## config.mk

```make
export PLATFORM = asap7
export DESIGN_NAME = fsgnj_x_unit
export DESIGN_NICKNAME = d
export VERILOG_FILES = /design/src/rtl/fsgnj_x_unit_pkg.sv /design/src/rtl/fsgnj_core.sv /design/src/rtl/fsgnj_x_unit.sv
export SDC_FILE = /design/constraint.sdc
export NUM_CORES = 1
export LEC_CHECK = 0
export BUFFER_PORTS_ARGS = -buffer_cell BUFx3_ASAP7_75t_R
export CAP_MARGIN = 20
export CORE_MARGIN = 1
export CORE_UTILIZATION = 45
export CORNER = BC
export DETAILED_ROUTE_END_ITERATION = 6
export PLACE_DENSITY = 0.81
export SYNTH_ARGS = -nofsm -noshare
export SYNTH_HDL_FRONTEND = slang
export SYNTH_SLANG_ARGS = --single-unit
```

## constraint.sdc

```tcl
# times in ps, capacitances in fF
create_clock -name clk -period 150 [get_ports clk]
set_input_delay 30 -clock clk [delete_from_list [all_inputs] [get_ports clk]]
set_output_delay 30 -clock clk [all_outputs]
set_load 1 [all_outputs]
```

## src/rtl/fsgnj_x_unit_pkg.sv

```systemverilog
// Shared FP sign-injection definitions: op encodings and width constants.
package fsgnj_x_unit_pkg;

  localparam int unsigned FLEN_DEFAULT = 32;
  localparam int unsigned SIGN_IDX     = FLEN_DEFAULT - 1;
  localparam int unsigned OP_W         = 2;

  typedef enum logic [OP_W-1:0] {
    SGNJ      = 2'b00,
    SGNJN     = 2'b01,
    SGNJX     = 2'b10,
    SGNJ_PASS = 2'b11
  } sgnj_op_e;

endpackage

```

## src/rtl/fsgnj_core.sv

```systemverilog
// Combinational sign injection: magnitude from rs1, sign chosen by op_type.
module fsgnj_core
  import fsgnj_x_unit_pkg::*;
#(
  parameter int unsigned FLEN = FLEN_DEFAULT
) (
  input  logic [FLEN-1:0] rs1,
  input  logic [FLEN-1:0] rs2,
  input  logic [1:0]      op_type,
  output logic [FLEN-1:0] rd
);

  localparam int unsigned SB = FLEN - 1;

  logic w_s1;
  logic w_s2;
  logic w_sign;
  logic w_unused_rs2_mag;

  assign w_s1 = rs1[SB];
  assign w_s2 = rs2[SB];

  // Only the sign of rs2 matters; its magnitude is intentionally dropped.
  assign w_unused_rs2_mag = ^rs2[SB-1:0];

  // Select the result sign; pass-through keeps rs1's own sign.
  always_comb begin
    w_sign = w_s1;
    case (sgnj_op_e'(op_type))
      SGNJ:      w_sign = w_s2;
      SGNJN:     w_sign = ~w_s2;
      SGNJX:     w_sign = w_s1 ^ w_s2;
      SGNJ_PASS: w_sign = w_s1;
    endcase
  end

  assign rd = {w_sign, rs1[SB-1:0]};

endmodule

```

## src/rtl/fsgnj_x_unit.sv

```systemverilog
// One-stage registered sign-injection unit with valid/ready handshake.
module fsgnj_x_unit
  import fsgnj_x_unit_pkg::*;
#(
  parameter int unsigned FLEN = FLEN_DEFAULT
) (
  input  logic            clk,
  input  logic            rst,
  input  logic            in_valid,
  output logic            in_ready,
  input  logic [FLEN-1:0] rs1,
  input  logic [FLEN-1:0] rs2,
  input  logic [1:0]      op_type,
  output logic            out_valid,
  input  logic            out_ready,
  output logic [FLEN-1:0] rd
);

  logic [FLEN-1:0] w_rd;
  logic            w_accept;
  logic            r_out_valid;
  logic [FLEN-1:0] r_rd;

  fsgnj_core #(.FLEN(FLEN)) u_core (
    .rs1     (rs1),
    .rs2     (rs2),
    .op_type (op_type),
    .rd      (w_rd)
  );

  // Ready whenever the output slot is empty or is being drained this cycle.
  assign in_ready = !r_out_valid || out_ready;
  assign w_accept = in_valid && in_ready;

  // Output register: fill on accept (even while draining), clear on plain drain.
  always_ff @(posedge clk or posedge rst) begin
    if (rst) begin
      r_out_valid <= 1'b0;
      r_rd        <= '0;
    end else if (w_accept) begin
      r_out_valid <= 1'b1;
      r_rd        <= w_rd;
    end else if (out_ready) begin
      r_out_valid <= 1'b0;
    end
  end

  assign out_valid = r_out_valid;
  assign rd        = r_rd;

endmodule

```

==> results of run 1 <==
## cell type report
type / instances / area, sq um / share of cell area [%]
multi-input cells: 72 / 6.91 / 21.6
well taps: 50 / 1.46 / 4.56
clock buffers: 7 / 0.612 / 1.92
flip-flops and latches: 33 / 12.5 / 39.1
repair buffers: 82 / 7.46 / 23.3
tie cells: 33 / 1.44 / 4.51
inverters: 36 / 1.57 / 4.92
## worst reg2reg max path: stages, from the launching register on
cell,delay (ps)
DFFASRHQNx1,45
OR2x2,20
BUFx6f,13
BUFx3,23
AO21x1,22
OA21x2,16
## final timing paths
| check | depth (start not counted) | end | slack (ps) |
|---|---|---|---|
| max in group asynchronous | 3 | rd[21]$_DFFE_PP0P_ | 114 |
| min reg2reg | 3 | rd[5]$_DFFE_PP0P_ | 57 |
| max | 3 | in_ready | -9 |
| max reg2reg | 5 | rd[1]$_DFFE_PP0P_ | -2 |
| min | 2 | rd[11]$_DFFE_PP0P_ | 4 |
| min in group asynchronous | 3 | rd[16]$_DFFE_PP0P_ | 14 |
## registers in the layout (all words and copies together), names as in the netlist
name / count
out_valid: 1
rd: 32
## cells by family after synthesis
kind of cell / count (synthesis) / share of synthesized area, %
AO/OA/AOI/OAI: 66 / 28.6
flip-flops: 33 / 56.4
AND/OR/NAND/NOR: 6 / 2.63
buffers and inverters: 46 / 12.2
other: 1 / 0.197
## cells in the final DEF, fill, tap and decap left out
cell type    netlist  layout
OR2x2              1       1
NAND2x1            2       2
INVx1             36      36
BUFx2              3       6
TIEHIx1            1      33
NAND2x2            1       1
OAI21x1            1       1
OA21x2            32      32
NOR2x1             1       1
AO21x1            32      32
BUFx8              0       1
BUFx6f             5       5
AND2x2             1       1
BUFx3              2      77
AO221x1            1       1
DFFASRHQNx1       33      33
## power breakdown
part | total [W] | internal [W] | switching [W]
clock network | 0.000188 | 0.0000833 | 0.000105
registers | 0.000358 | 0.000345 | 0.0000134
logic | 0.000285 | 0.000169 | 0.000115
## layer usage
metal	global-route usage, %	routed length [microns]	up-vias
M1	-	-	664
M2	15.2	156	869
M3	13.9	205	118
M4	5.42	73	36
M5	3.22	29	0
M6	0	0	0
M7	0	0	-
## stage by stage
step / util, % / instance area (sq um)
after floorplan: - / 23.6
after global placement: 66.0 / 31.0
after detailed placement: 66.0 / 31.0
after CTS: 67.8 / 31.9
after global routing: 68.0 / 32.0
final: 68.0 / 32.0
## what timing repair did
action,4_1_cts,5_1_grt
pin swaps,1,1
setup endpoints to repair,1,26
gates resized for setup,2,3
setup buffers,2,0
hold buffers,0,0
==> reports/results.ini, run 1 <==
[run_status]
status=finished with violations
violations=negative setup slack

[sta]
finalHoldViolations=0
timing.fmax_mhz=6290
finalSetupViolations=14
tightest_slew_ps=76.2
rsz0062_at_grt=yes
holdWs_ps=4.03
clock_skew_ps=2.82
slew_headroom_pct=76.2
post-route-min-period_ps=159
drv_slew=0
finalCritPeriodShare_pct=106
fin_ws_ps=-8.86
setup-tns-final_ps=-29.4

[logic_synthesis]
yosysSeqAreaShare_pct=56.4
synth-seq-cells=33
syn_area_per_cell_sq_um=0.146
synth_cell_types=15
ys_top_cells_by_count=36 x INVx1, 33 x DFFASRHQNx1, 32 x AO21x1, 32 x OA21x2, 5 x BUFx6f
yosysWarningCount=1
yosys.area.top_type=DFFASRHQNx1
netlist_instances=152
syn_area_sq_um=22.2
ys_async_sr_fraction_pct=100
yosysTopAreaCellShare_pct=56.4
synthTopCellsByArea=DFFASRHQNx1 56%, OA21x2 15%, AO21x1 13%
synth.most_common_cell=INVx1
synthFlopType=DFFASRHQNx1

[global_route]
grt_usage_pct=7.60
first_global_vias=1680
grt_first_pass_wirelength_microns=755
grt_max_degree=34
gr-total-overflow=0

[finish]
fin_nets=333
nFillCells=281
final_cells=313
antenna_cells=0
drive_gt1_share_pct=47.1
areaGrowthSynthToFinish_pct=44.3

[power_and_ir_drop]
p_leak_nw=15.4
powerDensity_nw_per_um2=26000
vdd_drop_max_mv=4.89
total_power_w=0.000832

[worst_setup_path]
reg2reg_from=out_valid$_DFFE_PP0P_
cp_max_fo=2
path_buf_inv=2
crit_arrival_ps=129
start_kind=register
cp_common_cell=BUFx6f
crit_type=reg -> out
cpLargestDelayFamily=flip-flops
crit_start=out_valid$_DFFE_PP0P_
crit_path_max_incr_delay_ps=45
cp.required_ps=120
crit_path_top_delay_cell=DFFASRHQNx1
cp-end-kind=primary output
path_cells=OR2x2 -> BUFx6f -> BUFx6f

[clocking]
clock_path_buffers=2
path_clk_slew_ps=22
clk-insertion-delay-late_ps=36
cts_tree=done
cts.sinks=33
cts_root_buffer=BUFx2
h-tree-depth=2
cts_inserted_buffers=5

[place]
place.gp.congestion=0.524
place_ws_ps=13.6
portBuffers=72
place_hpwl_microns=348
dp_cells=304

[routing]
post_drt_wl_per_cell_microns=1.48
drc=0
vias=1687
postRouteWirelength_microns=464
drt_pass1_iterations=3
ant_nets=0
drt_iter0_drc=13
vias_per_cell=5.39

[die]
die_w_microns=9.02
core_area_sq_um=47.0
die_height_microns=9.02
initial_core_util_pct=47.1
die-area_sq_um=81.3
floorplan.rows=25
io-pin-count=104

[worst_hold_path]
min_path_type=in -> reg
min_from=rs1[11]

[flow_run]
cap_violations=0

(Power assumes the default switching activity.)
==> run 2: changes to the inputs <==
--- a/config.mk
+++ b/config.mk
@@ -8,10 +8,10 @@
 export BUFFER_PORTS_ARGS = -buffer_cell BUFx3_ASAP7_75t_R
 export CAP_MARGIN = 20
 export CORE_MARGIN = 1
-export CORE_UTILIZATION = 45
+export CORE_UTILIZATION = 40
 export CORNER = BC
 export DETAILED_ROUTE_END_ITERATION = 6
-export PLACE_DENSITY = 0.81
+export PLACE_DENSITY = 0.77
 export SYNTH_ARGS = -nofsm -noshare
 export SYNTH_HDL_FRONTEND = slang
 export SYNTH_SLANG_ARGS = --single-unit
==> constraint.sdc (replaced) <==
# times in ps, capacitances in fF
create_clock -name clk -period 140 [get_ports clk]
set_input_delay 28 -clock clk [delete_from_list [all_inputs] [get_ports clk]]
set_output_delay 28 -clock clk [all_outputs]
set_load 1 [all_outputs]
==> run 2 against run 1 <==
The run still ends with negative setup slack unresolved. First-iteration DRC count did not move. Final area rose by 6.3%. Non-clock buffer count rose by 22. Die area rose by 9.7%. Clock-buffer cell count did not move. Sequential power rose by 7.3%. Clock power rose by 6%. Hold slack got worse by 1.5 ps. Critical endpoint unchanged. Largest power group unchanged. Highest routed layer unchanged.
==> reports/results.ini, run 2 (same netlist as run 1, synthesis figures left out) <==
[sta]
setup-tns-final_ps=-235  ; -206 ps
holdWs_ps=2.50  ; -1.53 ps
slew_headroom_pct=75.6  ; -0.55 points
finalSetupViolations=33  ; +19
post-route-min-period_ps=155
fin_ws_ps=-15.1  ; -6.25 ps
clock_skew_ps=2.79  ; -0.0335 ps
drv_slew=0  ; unchanged
finalCritPeriodShare_pct=111
rsz0062_at_grt=yes
tightest_slew_ps=78.0  ; +1.74 ps
timing.fmax_mhz=6450
finalHoldViolations=0  ; unchanged

[finish]
largest_register_ffs=32  ; unchanged
antenna_cells=0  ; unchanged
nFillCells=300  ; +6.8%
drive_gt1_share_pct=51.2  ; +4.1 points
regArea_sq_um=12.5  ; unchanged
final_cells=339  ; +8.3%
final_cell_mix=75 x BUFx3, 36 x INVx1, 33 x DFFASRHQNx1, 33 x TIEHIx1
fin_nets=355  ; +6.6%
multi_input_area_sq_um=6.91  ; unchanged
final_common_cell=BUFx3
areaGrowthSynthToFinish_pct=53.4
final_area_sq_um=34.0  ; +6.3%

[run_status]
violations=negative setup slack
status=finished with violations

[place]
portBuffers=72  ; unchanged
dpl_cell_area_sq_um=31.2  ; +0.66%
place.gp.congestion=0.506  ; -3.4%
dp_cells=307  ; +0.99%
place_hpwl_microns=360  ; +3.3%

[die]
core_area_sq_um=53.9  ; +15%
die-area_sq_um=89.2  ; +9.7%
floorplan.rows=27  ; +8.0%
die_height_microns=9.44  ; +4.7%
initial_core_util_pct=41.1  ; -6.0 points
io-pin-count=104  ; unchanged
die_w_microns=9.44  ; +4.7%

[worst_hold_path]
min_from=rs1[27]
holdPathStages=2  ; unchanged
hold_end=rd[27]$_DFFE_PP0P_
min_path_type=in -> reg

[worst_setup_path]
reg2reg_depth=5  ; unchanged
crit_type=reg -> out
cp-end-kind=primary output
start_kind=register
cp_max_fo=2  ; unchanged
r2r_end=rd[26]$_DFFE_PP0P_
reg2reg_from=out_valid$_DFFE_PP0P_
cp.required_ps=112  ; -8 ps
ff2ff_setup_slack_ps=-9  ; -6 ps
crit_arrival_ps=127  ; -2 ps

[power_and_ir_drop]
switchingPower_w=0.000254  ; +8.4%
total_power_w=0.000908  ; +9.2%
p_int_w=0.000655  ; +9.6%
clock_power_share_pct=22.0  ; -0.7 points
vdd_drop_max_mv=6.56  ; +34%
seq_power_share_pct=42.3  ; -0.8 points
p_leak_nw=16.8  ; +9.1%
powerDensity_nw_per_um2=26700  ; +2.7%
combPwrFrac_pct=35.8  ; +1.5 points
swShare_pct=27.9  ; -0.22 points

[routing]
ant_nets=0  ; unchanged
drt_pass1_iterations=4  ; +1
postRouteWirelength_microns=496  ; +6.9%
post_drt_wl_per_cell_microns=1.46  ; -1.3%
drt_iter0_drc=13  ; unchanged
vias_per_cell=5.27  ; -2.3%
vias=1785  ; +5.8%
drc=0  ; unchanged

[clocking]
cts_inserted_buffers=5  ; unchanged
clk-insertion-delay-late_ps=36  ; about the same
h-tree-depth=2  ; unchanged
cts.sinks=33  ; unchanged
path_clk_slew_ps=21  ; about the same
cts_tree=done
cts_root_buffer=BUFx2
clock_path_buffers=2  ; unchanged

[flow_run]
cap_violations=0  ; unchanged

[global_route]
first_global_vias=1741  ; +3.6%
grt_first_pass_wirelength_microns=778  ; +3.0%
grt_usage_pct=7.03  ; -0.56 points
grt_max_degree=34  ; unchanged
gr-total-overflow=0  ; unchanged

==> run 2: what timing repair did <==
action                                  4_1_cts  5_1_grt
setup buffers                                 2        0
endpoints found under the setup margin        1       33
hold buffers                                  0       21
resized for setup                             1        7
gates cloned                                  0        2
hold endpoints to repair                      0       21
pin swaps                                     1        1
==> run 2: worst max path at each step <==
| stage | start | endpoint | slack [ps] | depth (start not counted) |
|---|---|---|---|---|
| 4_1_cts | out_valid$_DFFE_PP0P_ | in_ready | -17 | 3 |
| 2_1_floorplan | out_valid$_DFFE_PP0P_ | rd[31]$_DFFE_PP0P_ | 6 | 5 |
| 5_1_grt | out_valid$_DFFE_PP0P_ | in_ready | -22 | 3 |
| 3_3_place_gp | out_valid$_DFFE_PP0P_ | rd[19]$_DFFE_PP0P_ | 7 | 4 |
| 6_report | out_valid$_DFFE_PP0P_ | in_ready | -15 | 3 |
| 3_5_place_dp | out_valid$_DFFE_PP0P_ | rd[2]$_DFFE_PP0P_ | 7 | 4 |
==> run 2: area by class of cell <==
type / count / area share (%)
clock buffers: 7 / 1.80
well taps: 54 / 4.63
tie cells: 33 / 4.25
inverters: 36 / 4.63
multi-input cells: 72 / 20.3
flip-flops and latches: 33 / 36.8
repair buffers: 104 / 27.6
==> run 2: power groups by stage <==
stage / Sequential (W) / Combinational (W) / Clock, W
after floorplan: 0.000392 / 0.000181 / 0
after detailed placement: 0.000393 / 0.000304 / 0
after CTS: 0.000384 / 0.000308 / 0.000204
after global placement: 0.000393 / 0.000301 / 0
final: 0.000384 / 0.000325 / 0.000199
after global routing: 0.000386 / 0.000342 / 0.000214
==> run 2: layer usage <==
layer | wire (microns) | up-vias | GRT usage [%]
M4 | 55 | 36 | 4.30
M5 | 25 | 0 | 3.33
M3 | 242 | 112 | 13.4
M2 | 172 | 929 | 13.8
M7 | 0 | - | 0
M6 | 0 | 0 | 0
M1 | - | 708 | -
==> run 2: stage by stage <==
step / util [%] / worst slack (ps)
detailed placement: 57.9 / 6.88
global route: 63.0 / -22.1
CTS: 59.4 / -17.4
finish: 63.0 / -15.1
floorplan: - / 6.38
global placement: 57.9 / 7.18
==> run 2: worst max-delay path: stages (launching register included) <==
cell         delay, ps
DFFASRHQNx1         45
OR2x2               21
BUFx6f              13
BUFx6f              11
==> run 3: changes to the inputs <==
--- a/config.mk
+++ b/config.mk
@@ -8,10 +8,12 @@
 export BUFFER_PORTS_ARGS = -buffer_cell BUFx3_ASAP7_75t_R
 export CAP_MARGIN = 20
 export CORE_MARGIN = 1
-export CORE_UTILIZATION = 40
+export CORE_UTILIZATION = 42
 export CORNER = BC
+export CTS_BUF_LIST = BUFx2_ASAP7_75t_R BUFx4_ASAP7_75t_R BUFx8_ASAP7_75t_R
 export DETAILED_ROUTE_END_ITERATION = 6
-export PLACE_DENSITY = 0.77
+export PLACE_DENSITY = 0.8
+export SKIP_CTS_REPAIR_TIMING = 1
 export SYNTH_ARGS = -nofsm -noshare
 export SYNTH_HDL_FRONTEND = slang
 export SYNTH_SLANG_ARGS = --single-unit
==> run 3 against run 2 <==
Non-clock buffer count down 6. Sequential cell count unchanged. Final cell count down 2.4%. Critical path type unchanged. Wire length down 1.8%. Hold slack worse by 0.38 ps. The flow still finishes with violations (negative setup slack). Clock power about the same. Register-to-register slack worse by 11 ps. Via count up 1.2%.
==> reports/results.ini, run 3 (same netlist as run 1, synthesis figures left out) <==
[place]
portBuffers=72  ; unchanged
place.gp.congestion=0.513  ; +1.3%
dp_cells=306  ; -0.33%
dpl_cell_area_sq_um=31.2  ; about the same
place_hpwl_microns=350  ; -2.8%

[power_and_ir_drop]
clock_power_share_pct=22.0  ; about the same
seq_power_share_pct=42.2  ; about the same
p_leak_nw=16.8  ; about the same
p_int_w=0.000655  ; about the same
combPwrFrac_pct=35.7  ; about the same
switchingPower_w=0.000255  ; +0.38%
powerDensity_nw_per_um2=27100  ; +1.3%
vdd_drop_max_mv=4.70  ; -28%
swShare_pct=28.0  ; +0.071 points

[worst_setup_path]
reg2reg_from=out_valid$_DFFE_PP0P_
cp.required_ps=112  ; about the same
ff2ff_setup_slack_ps=-19  ; -11 ps
start_kind=register
cp_max_fo=7  ; +5
crit_path_top_delay_cell=DFFASRHQNx1
path_cells=OR2x2 -> BUFx6f -> BUFx6f
cpLargestDelayFamily=flip-flops
cp-end-kind=primary output
path_buf_inv=2  ; unchanged
crit_start=out_valid$_DFFE_PP0P_
crit_path_max_incr_delay_ps=45  ; about the same
crit_arrival_ps=133  ; +6 ps
crit_type=reg -> out
cp_common_cell=BUFx6f

[sta]
holdWs_ps=2.12  ; -0.381 ps
tightest_slew_ps=74.6  ; -3.32 ps
slew_headroom_pct=76.7  ; +1.0 points
post-route-min-period_ps=161  ; +5.87 ps
finalHoldViolations=0  ; unchanged
clock_skew_ps=2.90  ; +0.113 ps
finalSetupViolations=33  ; unchanged
drv_slew=0  ; unchanged
finalCritPeriodShare_pct=115  ; +4.2 points
timing.fmax_mhz=6210  ; -3.6%
rsz0062_at_grt=yes
fin_ws_ps=-21.0  ; -5.87 ps

[routing]
postRouteWirelength_microns=487  ; -1.8%
drc=0  ; unchanged
ant_nets=0  ; unchanged
vias_per_cell=5.46  ; +3.6%
post_drt_wl_per_cell_microns=1.47  ; +0.56%
vias=1806  ; +1.2%
drt_iter0_drc=33  ; +20
dr_wl_m4_microns=66  ; +20%
wl_m2_microns=169  ; -1.7%
dr_wl_m3_microns=224  ; -7.4%
drt_pass1_iterations=3  ; -1

[finish]
drive_gt1_share_pct=50.2  ; -1.0 points
final_area_sq_um=33.6  ; -1.2%
final_cell_mix=81 x BUFx3, 36 x INVx1, 33 x DFFASRHQNx1, 33 x TIEHIx1
largest_register_ffs=32  ; unchanged
final_cells=331  ; -2.4%
areaGrowthSynthToFinish_pct=51.6
antenna_cells=0  ; unchanged
final_common_cell=BUFx3
nFillCells=276  ; -8.0%
fin_nets=349  ; -1.7%

[global_route]
first_global_vias=1715  ; -1.5%
grt_max_degree=34  ; unchanged
grt_usage_pct=6.75  ; -0.28 points
grt_first_pass_wirelength_microns=738  ; -5.1%
gr-total-overflow=0  ; unchanged

[clocking]
clk-insertion-delay-late_ps=36  ; about the same
cts.sinks=33  ; unchanged
cts_inserted_buffers=5  ; unchanged
h-tree-depth=2  ; unchanged
cts_tree=done
cts_root_buffer=BUFx2
path_clk_slew_ps=21  ; about the same
clock_path_buffers=2  ; unchanged

[die]
die_height_microns=9.26  ; -1.9%
io-pin-count=104  ; unchanged
die_w_microns=9.26  ; -1.9%
die-area_sq_um=85.8  ; -3.8%
initial_core_util_pct=43.6  ; +2.5 points
core_area_sq_um=50.8  ; -5.8%
floorplan.rows=26  ; -3.7%

[worst_hold_path]
min_path_type=in -> reg
min_from=rs1[1]

[run_status]
status=finished with violations
violations=negative setup slack

[flow_run]
cap_violations=0  ; unchanged

-- run 3: changes by cell type in the layout (fill, tap and decap cells not counted), sizes merged --
cell and change:
BUF -6
-- run 3: stage by stage --
stage               total power, W  setup WS (ps)  utilization, %  TNS, ps
floorplan                 0.000574           6.38               -        0
global placement          0.000694           7.03            61.4        0
detailed placement        0.000697           6.53            61.4        0
CTS                       0.000890          -30.6            62.6    -30.6
global route              0.000938          -26.1            66.1     -657
finish                    0.000910          -21.0            66.1     -553
-- run 3: layer usage --
metal	vias to the layer above	part of all wire, %	global-route usage (%)
M4	37	14	5.43
M5	0	5.5	2.76
M2	936	35	12.9
M7	-	0	0
M6	0	0	0
M1	696	-	-
M3	137	46	12.4
-- run 3: power groups by stage --
stage	logic (W)	clock network (W)	registers [W]
after CTS	0.000304	0.000202	0.000385
after floorplan	0.000181	0	0.000392
after global placement	0.000301	0	0.000393
after detailed placement	0.000303	0	0.000394
after global routing	0.000339	0.000212	0.000386
final	0.000325	0.000201	0.000384
-- run 3: area by class of cell --
cell class,count,area [sq um],share of cell area (%)
Sequential cell,33,12.5,37.2
Multi-Input combinational cell,72,6.91,20.6
Inverter,36,1.57,4.69
Timing Repair Buffer,98,9.03,26.9
Tap cell,52,1.52,4.51
Clock buffer,7,0.612,1.82
Tie cell,33,1.44,4.30
-- run 3: path summary, 6_finish.rpt --
| kind | end | depth (start not counted) |
|---|---|---|
| max | in_ready | 3 |
| min | rd[1]$_DFFE_PP0P_ | 2 |
| max reg2reg | rd[18]$_DFFE_PP0P_ | 6 |
| min reg2reg | rd[12]$_DFFE_PP0P_ | 3 |
| max in group asynchronous | rd[18]$_DFFE_PP0P_ | 3 |
| min in group asynchronous | rd[26]$_DFFE_PP0P_ | 3 |
